===== config.mk =====
export PLATFORM = asap7
export DESIGN_NAME = keylock_core
export DESIGN_NICKNAME = d
export VERILOG_FILES = /design/src/rtl/keylock_pkg.sv /design/src/rtl/code_entry_buf.sv /design/src/rtl/keylock_core.sv
export SDC_FILE = /design/constraint.sdc
export NUM_CORES = 1
export LEC_CHECK = 0
export ABC_CLOCK_PERIOD_IN_PS = 730
export BUFFER_PORTS_ARGS = -buffer_cell BUFx4_ASAP7_75t_R
export CAP_MARGIN = 20
export CELL_PAD_IN_SITES_DETAIL_PLACEMENT = 2
export CELL_PAD_IN_SITES_GLOBAL_PLACEMENT = 2
export CORE_MARGIN = 1
export CORE_UTILIZATION = 38
export CORNER = TC
export CTS_CLUSTER_DIAMETER = 50
export DETAILED_ROUTE_END_ITERATION = 8
export HOLD_SLACK_MARGIN = 3.0
export PLACE_DENSITY = 0.83
export SYNTH_ARGS = -nofsm -noshare
export SYNTH_HDL_FRONTEND = slang
export SYNTH_SLANG_ARGS = --single-unit

===== constraint.sdc =====
# times in ps, capacitances in fF
create_clock -name hwclk -period 730 [get_ports hwclk]
set_input_delay 36.5 -clock hwclk [delete_from_list [all_inputs] [get_ports hwclk]]
set_output_delay 36.5 -clock hwclk [all_outputs]
set_load 5 [all_outputs]

===== src/rtl/keylock_pkg.sv =====
// Shared key codes and FSM state encoding for the keypad lock controller.
package keylock_pkg;

  localparam logic [3:0] KEY_CLEAR  = 4'hA;
  localparam logic [3:0] KEY_ENTER  = 4'hB;
  localparam logic [3:0] KEY_CHANGE = 4'hC;

  typedef logic [2:0] state_t;

  localparam state_t ST_LOCKED       = 3'd0;
  localparam state_t ST_OPEN         = 3'd1;
  localparam state_t ST_PROG_AUTH    = 3'd2;
  localparam state_t ST_PROG_NEW     = 3'd3;
  localparam state_t ST_PROG_CONFIRM = 3'd4;
  localparam state_t ST_LOCKOUT      = 3'd5;

  function automatic logic key_is_digit(input logic [3:0] k);
    return k <= 4'd9;
  endfunction

  // Keys 4'hD..4'hF carry no meaning and are dropped everywhere.
  function automatic logic key_is_known(input logic [3:0] k);
    return k <= KEY_CHANGE;
  endfunction

endpackage


===== src/rtl/code_entry_buf.sv =====
// Digit entry buffer: BCD shift register with saturating count and two equality taps.
module code_entry_buf #(
  parameter int N_DIGITS = 6,
  localparam int W = 4*N_DIGITS
) (
  input  logic         hwclk,
  input  logic         rst_n,
  input  logic         clr,
  input  logic         push,
  input  logic [3:0]   digit,
  input  logic [W-1:0] cmp_a,
  input  logic [W-1:0] cmp_b,
  output logic [W-1:0] value,
  output logic [3:0]   count,
  output logic         len_ok,
  output logic         match_a,
  output logic         match_b
);

  always_ff @(posedge hwclk or negedge rst_n) begin
    if (!rst_n) begin
      value <= '0;
      count <= '0;
    end else if (clr) begin
      value <= '0;
      count <= '0;
    end else if (push) begin
      // Once full, the next digit only marks overflow; the value is frozen.
      if (count < 4'(N_DIGITS)) begin
        value <= W'({value, digit});
        count <= count + 4'd1;
      end else begin
        count <= 4'(N_DIGITS + 1);
      end
    end
  end

  assign len_ok  = (count == 4'(N_DIGITS));
  assign match_a = len_ok && (value == cmp_a);
  assign match_b = len_ok && (value == cmp_b);

endmodule


===== src/rtl/keylock_core.sv =====
// Keypad lock controller: code entry, master/user check, code change, relock, timeout, lockout.
module keylock_core
  import keylock_pkg::*;
#(
  parameter int                    N_DIGITS       = 6,
  parameter logic [4*N_DIGITS-1:0] MASTER_CODE    = 24'h555116,
  parameter logic [4*N_DIGITS-1:0] DEFAULT_UC     = 24'h666666,
  parameter int                    MAX_FAILS      = 3,
  parameter int unsigned           LOCKOUT_CYCLES = 60000000,
  parameter int unsigned           OPEN_CYCLES    = 120000000,
  parameter int unsigned           ENTRY_TIMEOUT  = 60000000
) (
  input  logic                           hwclk,
  input  logic                           resetN,
  input  logic                           key_valid,
  input  logic [3:0]                     key,
  output logic                           unlocked,
  output logic                           locked_out,
  output logic                           prog_mode,
  output logic                           ok_pulse,
  output logic                           err_pulse,
  output logic [$clog2(MAX_FAILS+1)-1:0] fail_cnt,
  output logic [3:0]                     digits_entered
);

  localparam int W    = 4*N_DIGITS;
  localparam int FC_W = $clog2(MAX_FAILS+1);
  localparam int LT_W = $clog2(LOCKOUT_CYCLES+1);
  localparam int OT_W = (OPEN_CYCLES > 0) ? $clog2(OPEN_CYCLES+1) : 1;
  localparam int ET_W = $clog2(ENTRY_TIMEOUT+1);

  logic [1:0]     rst_sync;
  logic           rst_n;
  state_t         state;
  logic [W-1:0]   user_code, cand;
  logic [LT_W-1:0] ltmr;
  logic [OT_W-1:0] otmr;
  logic [ET_W-1:0] etmr;

  logic           is_digit, is_clear, is_enter, is_change, accept, prog;
  logic           idle_run, idle_exp, open_exp, lock_exp, fail_last;
  logic           buf_clr, buf_push, len_ok, match_a, match_b;
  logic [W-1:0]   buf_val, cmp_a;
  logic [3:0]     buf_cnt;

  // Reset asserts asynchronously, releases on the clock.
  always_ff @(posedge hwclk or negedge resetN) begin
    if (!resetN) rst_sync <= '0;
    else         rst_sync <= {rst_sync[0], 1'b1};
  end
  assign rst_n = rst_sync[1];

  assign is_digit  = key_is_digit(key);
  assign is_clear  = (key == KEY_CLEAR);
  assign is_enter  = (key == KEY_ENTER);
  assign is_change = (key == KEY_CHANGE);
  assign prog      = (state == ST_PROG_AUTH) || (state == ST_PROG_NEW) ||
                     (state == ST_PROG_CONFIRM);

  // OPEN only listens for ENTER; LOCKOUT listens to nothing.
  assign accept = key_valid && key_is_known(key) && (state != ST_LOCKOUT) &&
                  ((state != ST_OPEN) || is_enter);

  assign idle_run  = ((state == ST_LOCKED) && (buf_cnt != 4'd0)) || prog;
  assign idle_exp  = idle_run && !accept && (etmr == ET_W'(1));
  assign open_exp  = (state == ST_OPEN) && (OPEN_CYCLES != 0) && (otmr == OT_W'(1));
  assign lock_exp  = (state == ST_LOCKOUT) && (ltmr == LT_W'(1));
  assign fail_last = (fail_cnt == FC_W'(MAX_FAILS - 1));

  assign buf_push = accept && is_digit;
  assign buf_clr  = (accept && (is_clear || is_enter || is_change)) || idle_exp;
  assign cmp_a    = (state == ST_PROG_CONFIRM) ? cand : user_code;

  code_entry_buf #(.N_DIGITS(N_DIGITS)) u_buf (
    .hwclk   (hwclk),
    .rst_n   (rst_n),
    .clr     (buf_clr),
    .push    (buf_push),
    .digit   (key),
    .cmp_a   (cmp_a),
    .cmp_b   (MASTER_CODE),
    .value   (buf_val),
    .count   (buf_cnt),
    .len_ok  (len_ok),
    .match_a (match_a),
    .match_b (match_b)
  );

  always_ff @(posedge hwclk or negedge rst_n) begin
    if (!rst_n) begin
      state     <= ST_LOCKED;
      user_code <= DEFAULT_UC;
      cand      <= '0;
      fail_cnt  <= '0;
      ok_pulse  <= 1'b0;
      err_pulse <= 1'b0;
      ltmr      <= '0;
      otmr      <= '0;
      etmr      <= '0;
    end else begin
      ok_pulse  <= 1'b0;
      err_pulse <= 1'b0;

      if (accept)                          etmr <= ET_W'(ENTRY_TIMEOUT);
      else if (idle_run && etmr != '0)     etmr <= etmr - ET_W'(1);
      if (state == ST_OPEN && otmr != '0)    otmr <= otmr - OT_W'(1);
      if (state == ST_LOCKOUT && ltmr != '0) ltmr <= ltmr - LT_W'(1);

      if (accept && is_enter) begin
        case (state)
          ST_LOCKED, ST_PROG_AUTH: begin
            if ((state == ST_LOCKED) && (match_a || match_b)) begin
              state    <= ST_OPEN;
              ok_pulse <= 1'b1;
              fail_cnt <= '0;
              otmr     <= OT_W'(OPEN_CYCLES);
            end else if ((state == ST_PROG_AUTH) && match_b) begin
              state <= ST_PROG_NEW;
            end else begin
              err_pulse <= 1'b1;
              fail_cnt  <= fail_cnt + FC_W'(1);
              ltmr      <= LT_W'(LOCKOUT_CYCLES);
              state     <= fail_last ? ST_LOCKOUT : ST_LOCKED;
            end
          end
          ST_OPEN: begin
            state    <= ST_LOCKED;
            ok_pulse <= 1'b1;
          end
          ST_PROG_NEW: begin
            if (len_ok) begin
              cand  <= buf_val;
              state <= ST_PROG_CONFIRM;
            end else begin
              err_pulse <= 1'b1;
              state     <= ST_LOCKED;
            end
          end
          ST_PROG_CONFIRM: begin
            if (match_a) begin
              user_code <= cand;
              ok_pulse  <= 1'b1;
            end else begin
              err_pulse <= 1'b1;
            end
            state <= ST_LOCKED;
          end
          default: state <= ST_LOCKED;
        endcase
      end else if (accept && is_change) begin
        // CHANGE enters programming from LOCKED and aborts it from any PROG state.
        state <= (state == ST_LOCKED) ? ST_PROG_AUTH : ST_LOCKED;
      end else if (!accept) begin
        if (open_exp || idle_exp) state <= ST_LOCKED;
        if (lock_exp) begin
          state    <= ST_LOCKED;
          fail_cnt <= '0;
        end
      end
    end
  end

  assign unlocked       = (state == ST_OPEN);
  assign locked_out     = (state == ST_LOCKOUT);
  assign prog_mode      = prog;
  assign digits_entered = buf_cnt;

endmodule

==> impl_metrics.ini, run 1 <==
[cts]
clkLatencyLatePin_ps = 89
cts_made_buffers = 17
htree_levels = 4
cts_root_buf = BUFx4
clock_path_buffers = 2
clkSinkCount = 163
ctsResizeCount = 0
clkTransAtPathRegs_ps = 18
cts_tree = done
cts_setup_buffers = 0

[final_layout]
fill_cells = 2082
final_common_cell = TIEHIx1
layout-drive-gt1-share_pct = 32.2
nets = 1086
final_cell_mix = TIEHIx1 (164), DFFASRHQNx1 (163), OA21x2 (96)
n_antenna_cell = 0
syn_to_final_growth_pct = 11.7

[global_routing]
grt_pass1_wl_um = 4610
grt_overflow_total = 0
grt_use_total_pct = 8.31
first_global_vias = 8811
grt_max_degree = 83

[sta]
rsz0062_at_grt = false
slew_violations = 0
fin_skew_ps = 7.30
worst_pin_slew_ps = 235
period_share_pct = 83.2
setup_tns_ps = 0
max_slew_margin_pct = 26.7
finalCriticalPeriod_ps = 607
finalSetupViolCount = 0
timing.fmax_ghz = 1.65
hold_violations = 0

[worst_setup_path]
r2r_start = state[2]$_DFFE_PN0P_
max_stage_delay_ps = 106
crit_arrival_ps = 673
critPathLaunchType = register
critPathLaunch = state[2]$_DFFE_PN0P_
crit_required_ps = 796
path_class = register to register
crit_chain = OR3x1 -> BUFx6f -> AO21x1 -> OR5x1 -> OR5x1 -> OR4x1 -> BUFx3 -> NOR2x2 -> OA21x2
critPathCaptureType = register
critPathMaxFanout = 26
cpMostUsedCell = OR5x1
crit_slowest_cell = DFFASRHQNx1

[power]
leakage_nw = 115
total_power_w = 0.000798
power-per-cell-area_nw_per_um2 = 5270
ir_drop_mv = 1.54

[die]
ios = 18
die_x_um = 20.9
std_cell_rows = 69
dieArea_um2 = 436
core-area_um2 = 351
start_util_pct = 38.6
die_y_um = 20.9

[synthesis]
synth.avg_cell_area_um2 = 0.149
yosysWarnings = 1
yosysUniqueCellTypes = 40
synth_area_um2 = 136
synth-seq-cells = 163
seq_area_frac_synth_pct = 45.6
synthCells = 907

[placement]
io_buffers = 16
dp_hpwl_um = 2000
finalWeightedCongestion = 0.549

[drt]
wirelength_um = 2910
wl_m2_um = 1220
drcViolationCount = 0
via_count = 9151
wl_m3_um = 1480
antenna_left = 0
via_per_inst = 7.44
drt_iter0_markers = 199
firstDrtPassIters = 4
wl_per_cell_um = 2.36
wl_m4_um = 166

[hold_path]
worst_hold_startpoint = key[2]
hp-class = primary input to register

[status]
status = complete, no violations

[flow_run]
drv_cap = 0
==> sequential cells by signal, summed over array words and instances, names as in the netlist <==
signal       flops
u_buf.value     24
etmr            26
otmr            27
ok_pulse         1
ltmr            26
fail_cnt         2
cand            24
user_code       24
err_pulse        1
state            3
u_buf.count      3
rst_sync         2
==> timing repair <==
item                                    4_1_cts  5_1_grt
hold endpoints to repair                      6        1
endpoints found under the setup margin        0        0
hold buffers                                  9        1
==> routing by layer <==
metal	vias up	share of wire, %	track usage [%]
M7	-	0	0
M6	0	0	0
M5	0	1.3	1.66
M4	27	5.7	1.73
M3	305	51	17.3
M2	5466	42	19.7
M1	3353	-	-
==> critical path: cells and delay by family (launching register included) <==
family | cells | cell delay, ps
DFF | 1 | 106
AOI/OAI and AO/OA | 2 | 69
and+or+nand+nor | 5 | 307
buffers and inverters | 2 | 89
==> kinds of logic after synthesis <==
logic type,count (synthesis),synth area share [%]
simple gates,358,25.1
compound gates,219,18.7
flops,163,45.6
buf+inv,122,5.40
xor+xnor,43,5.09
other cells,2,0.0645
==> cells in the mapped netlist, drive strengths merged <==
cell type  count  share of area (%)
AND2          80                5.2
AND3          51                3.3
AND4          45                3.4
AND5          12                1.0
AO21          20                1.3
AO211          5               0.86
AO22           5               0.48
AO221          3               0.32
AO31           3               0.52
AO32           2               0.17
AOI21         39                3.4
AOI211         4               0.52
BUF           45                2.9
DFFASRHQN    163                 46
INV           77                2.5
NAND2         74                5.2
NAND3          4               0.47
NOR2          20                1.3
NOR3           3               0.35
OA21          96                7.2
OA211         29                2.5
OA22           1               0.11
OA31           4               0.65
OAI21          6               0.52
OAI22          2               0.22
OR2            7               0.45
OR3           39                2.5
OR4            8               0.60
OR5           15                1.3
TIEHI          1              0.032
TIELO          1              0.032
XNOR2         30                3.5
XOR2          13                1.5
==> path summary, 6_finish.rpt <==
kind	endpoint	slack, ps	cells after the start
worst max-delay path	user_code[18]$_DFFE_PN1P_	123	9
worst min-delay path	u_buf.value[2]$_DFFE_PN0P_	12	3
worst max register to register	user_code[18]$_DFFE_PN1P_	123	9
worst min register to register	rst_sync[1]$_DFF_PN0_	47	1
max in group asynchronous	user_code[14]$_DFFE_PN1P_	452	2
min in group asynchronous	rst_sync[0]$_DFF_PN0_	22	6
==> power breakdown <==
group / switching, W / internal [W] / leakage, nW
logic: 0.000128 / 0.000125 / 79.8
clock network: 0.000113 / 0.000117 / 7.13
registers: 0.0000548 / 0.000261 / 27.9
==> cell type report <==
cell class,instances,area (µm²),area share [%]
Sequential cell,163,61.8,40.8
Tap cell,138,4.02,2.66
Timing Repair Buffer,35,3.32,2.20
Clock buffer,20,3.82,2.52
Multi-Input combinational cell,620,66.4,43.8
Clock inverter,12,1.41,0.934
Tie cell,165,7.22,4.77
Inverter,77,3.47,2.29
==> stage by stage <==
stage	hold WS, ps	std cells	utilization [%]	instance area, µm²	setup slack, ps
finish	12.3	1230	43.1	151	123
global route	5.53	1230	43.1	151	108
CTS	4.90	1229	43.1	151	130
detailed placement	34.0	1188	41.4	145	136
global placement	33.9	1188	41.4	145	142
floorplan	15.3	1070	-	143	42.4
(Power assumes the default switching activity.)
==> run 2: changes to the inputs <==
Settings changed: ABC_CLOCK_PERIOD_IN_PS 730 to 548, PLACE_DENSITY 0.83 to 0.86.
Clock period 730 ps to 548 ps, I/O delays scaled along.
==> run 2 against run 1 <==
Against the previous run: clock-buffer cell count shrank 2; critical endpoint is now ltmr[7]$_DFF_PN0_; clock power grew 34%; register-to-register slack lost 93 ps; combinational power grew 34%; routed wire length grew 5.5%; largest cell class unchanged; clock skew grew 0.33 ps; via count grew 2.8%; sequential power grew 34%.
==> impl_metrics.ini, run 2 (synthesis gave the netlist of run 1 again) <==
[drt]
antenna_left = 0
via_count = 9404
via_per_inst = 7.58
wl_m2_um = 1250
drcViolationCount = 0
wirelength_um = 3070
wl_per_cell_um = 2.47
wl_m4_um = 192
drt_iter0_markers = 253
wl_m3_um = 1600
firstDrtPassIters = 4

[global_routing]
grt_max_degree = 70
grt_overflow_total = 0
grt_use_total_pct = 8.73
first_global_vias = 8888
grt_pass1_wl_um = 4810

[die]
dieArea_um2 = 436
die_x_um = 20.9
die_y_um = 20.9
start_util_pct = 38.6
ios = 18
core-area_um2 = 351
std_cell_rows = 69

[final_layout]
fill_cells = 2116
largest_reg_flops = 27
n_antenna_cell = 0
final_cell_mix = TIEHIx1 (164), DFFASRHQNx1 (163), OA21x2 (96)
nets = 1097
final_common_cell = TIEHIx1
syn_to_final_growth_pct = 12.8
regMostFlops = otmr
reg.largest.list = otmr (27), etmr (26), ltmr (26)
fin_util_pct = 43.5
layout-drive-gt1-share_pct = 33.0

[cts]
htree_levels = 4
cts_tree = done
clkTransAtPathRegs_ps = 19
clock_path_buffers = 2
clkLatencyLatePin_ps = 89
cts_made_buffers = 17
cts_root_buf = BUFx4
clkSinkCount = 163

[power]
clkPwrFrac_pct = 28.8
ir_drop_mv = 2.20
power-per-cell-area_nw_per_um2 = 7010
pwr-share-seq_pct = 39.5
leakage_nw = 116
p_int_w = 0.000666
pwr-share-comb_pct = 31.8
power_switching_w = 0.000405
total_power_w = 0.00107
sw_frac_of_total_pct = 37.8

[placement]
finalWeightedCongestion = 0.559
dp_hpwl_um = 2120
io_buffers = 16

[worst_setup_path]
critPathMaxFanout = 21
worstRegToRegCells = 9
r2r_start = state[0]$_DFFE_PN0P_
crit_required_ps = 615
path_class = register to register
critPathCaptureType = register
worstReg2RegEnd = ltmr[7]$_DFF_PN0_
critPathLaunchType = register
rrSetupSlack_ps = 30
crit_arrival_ps = 586

[sta]
slew_violations = 0
rsz0062_at_grt = false
worst_pin_slew_ps = 219
fin_skew_ps = 7.63
setup_tns_ps = 0
max_slew_margin_pct = 31.6
period_share_pct = 94.6
finalCriticalPeriod_ps = 518
hold_violations = 0
timing.fmax_ghz = 1.93
finalSetupViolCount = 0

[flow_run]
drv_cap = 0

[hold_path]
hold_end = etmr[2]$_DFFE_PN0P_
worst_hold_startpoint = key_valid
hold_depth = 5
hp-class = primary input to register

[status]
status = complete, no violations
-- run 2: changes by cell type in the layout (fill, tap and decap cells not counted) --
| cell | previous run | this run |
|---|---|---|
| INVx4 | 4 | 3 |
| BUFx2 | 11 | 13 |
| CKINVDCx5p33 | 0 | 3 |
| CKINVDCx6p67 | 1 | 0 |
| INVx5 | 3 | 1 |
| INVx6 | 3 | 6 |
| AND3x2 | 0 | 1 |
| BUFx10 | 18 | 17 |
| BUFx3 | 7 | 13 |
| BUFx6f | 1 | 4 |
| AND3x1 | 51 | 50 |
| BUFx8 | 1 | 0 |
-- run 2: cell type report --
class | count | area [µm²] | share of cell area [%]
multi-input combinational | 620 | 66.4 | 43.4
sequential | 163 | 61.8 | 40.4
tie | 165 | 7.22 | 4.72
timing repair buffer | 46 | 4.30 | 2.81
tap | 138 | 4.02 | 2.63
clock buffer | 18 | 3.57 | 2.34
inverter | 77 | 3.47 | 2.27
clock inverter | 14 | 2.08 | 1.36
-- run 2: stage by stage --
step,hold WS [ps],std cells,area (µm²),setup slack [ps]
global route,3.33,1241,153,10.5
detailed placement,25.1,1196,146,24.8
floorplan,6.24,1070,143,112
CTS,3.94,1241,153,19.3
global placement,24.8,1196,146,38.0
finish,7.98,1241,153,29.7
-- run 2: layer usage --
| metal | global-route usage (%) | part of all wire, % | vias up |
|---|---|---|---|
| M7 | 0 | 0 | - |
| M1 | - | - | 3375 |
| M4 | 1.96 | 6.3 | 35 |
| M2 | 20.5 | 41 | 5581 |
| M6 | 0 | 0 | 0 |
| M5 | 1.52 | 1.0 | 0 |
| M3 | 18.4 | 52 | 413 |
-- run 2: worst max-delay path: stages, from the launching register on --
cell and delay, ps:
DFFASRHQNx1 67, INVx3 23, OR3x1 54, BUFx6f 37
OA21x2 26, OR5x1 48, OR5x1 60, OR4x1 71
NAND2x2 65, OA21x2 35
-- run 2: what timing repair did --
item,4_1_cts,5_1_grt
hold endpoints to repair,6,0
resized for setup,0,1
hold buffers,13,0
endpoints found under the setup margin,0,8
setup buffers,0,0
-- run 2: worst max path at each step --
stage / to / start / slack, ps / cells after the start
4_1_cts: ltmr[7]$_DFF_PN0_ / state[2]$_DFFE_PN0P_ / 19 / 8
2_1_floorplan: otmr[10]$_DFF_PN0_ / state[2]$_DFFE_PN0P_ / 112 / 11
5_1_grt: ltmr[7]$_DFF_PN0_ / state[2]$_DFFE_PN0P_ / 11 / 9
3_3_place_gp: ltmr[5]$_DFF_PN0_ / state[2]$_DFFE_PN0P_ / 38 / 8
3_5_place_dp: ltmr[22]$_DFF_PN0_ / state[2]$_DFFE_PN0P_ / 25 / 8
6_report: ltmr[7]$_DFF_PN0_ / state[0]$_DFFE_PN0P_ / 30 / 9
-- run 2: power by group through the flow --
stage               Clock, W  Sequential, W  Combinational [W]
CTS                 0.000312       0.000422           0.000339
global route        0.000323       0.000427           0.000356
finish              0.000308       0.000422           0.000340
detailed placement         0       0.000429           0.000336
floorplan                  0       0.000413           0.000289
global placement           0       0.000427           0.000331
==> run 3: changes to the inputs <==
Settings changed: REMOVE_ABC_BUFFERS from default to 1.
==> run 3 against run 2 <==
Against the previous run: global-route usage decreased by 0.14 points; critical path type unchanged; worst hold slack improved by 2.5 ps; setup slack got worse by 14 ps; critical path depth decreased by 1; largest power group unchanged; critical endpoint is now ltmr[22]$_DFF_PN0_; via count decreased by 1.3%.
==> impl_metrics.ini, run 3 (synthesis gave the netlist of run 1 again) <==
[die]
core-area_um2 = 351
std_cell_rows = 69
die_y_um = 20.9
die_x_um = 20.9
dieArea_um2 = 436
ios = 18
start_util_pct = 38.6

[worst_setup_path]
crit_chain = BUFx3 -> AND3x1 -> AND2x2 -> OR5x1 -> OR5x1 -> OR4x1 -> NAND2x2 -> OA21x2
max_stage_delay_ps = 71
crit_family = simple AND/OR/NAND/NOR gates
crit_slowest_cell = OR4x1
critPathLaunchType = register
critPathCaptureType = register
worstRegToRegCells = 8
r2r_start = state[0]$_DFFE_PN0P_
rrSetupSlack_ps = 15
path_class = register to register
crit_required_ps = 615
critPathMaxFanout = 24
cpMostUsedCell = OR5x1
worst-path-buf-inv = 1
path_depth = 8
worstReg2RegEnd = ltmr[22]$_DFF_PN0_
crit_arrival_ps = 599
worstSetupEndpoint = ltmr[22]$_DFF_PN0_
critPathLaunch = state[0]$_DFFE_PN0P_

[cts]
clkTransAtPathRegs_ps = 21
ctsResizeCount = 0
cts_root_buf = BUFx4
clkLatencyLatePin_ps = 89
clock_path_buffers = 2
cts_tree = done
clkSinkCount = 163
htree_levels = 4
cts_made_buffers = 17

[power]
leakage_nw = 116
power_switching_w = 0.000404
ir_drop_mv = 2.59
p_int_w = 0.000666
clkPwrFrac_pct = 28.8
power-per-cell-area_nw_per_um2 = 6980
pwr-share-seq_pct = 39.4
sw_frac_of_total_pct = 37.7
pwr-share-comb_pct = 31.8

[global_routing]
grt_overflow_total = 0
grt_pass1_wl_um = 4770
grt_max_degree = 67
first_global_vias = 8834
grt_use_total_pct = 8.59

[status]
status = complete, no violations

[placement]
finalWeightedCongestion = 0.557
place_inst = 1196
placed_area_um2 = 146
io_buffers = 16
dp_hpwl_um = 2090

[sta]
worst_pin_slew_ps = 240
slew_violations = 0
hold_violations = 0
rsz0062_at_grt = false
max_slew_margin_pct = 24.9
timing.fmax_ghz = 1.88
finalSetupViolCount = 0
period_share_pct = 97.2
setup_tns_ps = 0
fin_skew_ps = 7.62
finalCriticalPeriod_ps = 533

[drt]
firstDrtPassIters = 4
drt_iter0_markers = 257
drcViolationCount = 0
wl_m4_um = 173
antenna_left = 0
wirelength_um = 3000
via_count = 9285
wl_m3_um = 1590
via_per_inst = 7.48
wl_per_cell_um = 2.42
wl_m2_um = 1210

[final_layout]
final_cell_area_um2 = 153
layout-drive-gt1-share_pct = 32.9
regMostFlops = otmr
regArea_um2 = 61.8
largest_reg_flops = 27
stdcell_count = 1241
multi_input_area_um2 = 66.4
final_cell_mix = TIEHIx1 (164), DFFASRHQNx1 (163), OA21x2 (96)
fill_cells = 2108
final_common_cell = TIEHIx1
reg.largest.list = otmr (27), etmr (26), ltmr (26)
syn_to_final_growth_pct = 13.0
n_antenna_cell = 0
nets = 1097

[flow_run]
drv_cap = 0

[hold_path]
hp-class = primary input to register
[run 3: cell count changes in the layout (fill, tap and decap cells not counted), sizes merged]
cell / before / now
CKINVDC: 3 / 5
INV: 88 / 86
[run 3: cell type report]
type | instances | area share, %
multi-input cells | 620 | 43.3
clock buffers | 18 | 2.33
well taps | 138 | 2.63
inverters | 77 | 2.26
repair buffers | 46 | 2.81
tie cells | 165 | 4.71
flip-flops and latches | 163 | 40.3
clock inverters | 14 | 1.63
[run 3: worst min path at each step]
stage	start	to	cells after the start
6_report	key_valid	etmr[14]$_DFFE_PN0P_	5
5_1_grt	resetN	rst_sync[0]$_DFF_PN0_	6
4_1_cts	resetN	rst_sync[0]$_DFF_PN0_	6
3_5_place_dp	resetN	rst_sync[0]$_DFF_PN0_	1
3_3_place_gp	resetN	rst_sync[0]$_DFF_PN0_	1
2_1_floorplan	resetN	rst_sync[0]$_DFF_PN0_	0
[run 3: stage by stage]
step	utilization (%)	hold WS [ps]	power (W)	worst slack (ps)
finish	43.6	10.5	0.00107	15.3
global route	43.6	4.13	0.00111	3.85
CTS	43.6	5.19	0.00107	23.2
detailed placement	41.7	25.0	0.000765	26.8
global placement	41.7	24.9	0.000759	35.7
floorplan	-	6.24	0.000698	-140
[run 3: tightest hold or removal path: cells and delay by family]
family / cells / cell delay [ps]
buffers and inverters: 2 / 47
AOI/OAI and AO/OA: 3 / 39
[run 3: metal layers]
metal  vias up  GRT usage, %  part of all wire [%]
M7           -             0                     0
M6           0             0                     0
M5           0          1.56                   1.1
M4          28          1.89                   5.8
M3         327          18.2                    53
M2        5555          20.0                    40
M1        3375             -                     -
[run 3: what timing repair did]
item                                   4_1_cts  5_1_grt
setup buffers                                0        0
endpoints found under the hold margin        6        0
hold buffers                                13        0
[run 3: power by group through the flow]
stage | combinational (W) | sequential [W] | clock (W)
global placement | 0.000333 | 0.000426 | 0
global route | 0.000356 | 0.000426 | 0.000324
finish | 0.000340 | 0.000422 | 0.000308
detailed placement | 0.000337 | 0.000428 | 0
floorplan | 0.000277 | 0.000420 | 0
CTS | 0.000340 | 0.000421 | 0.000313
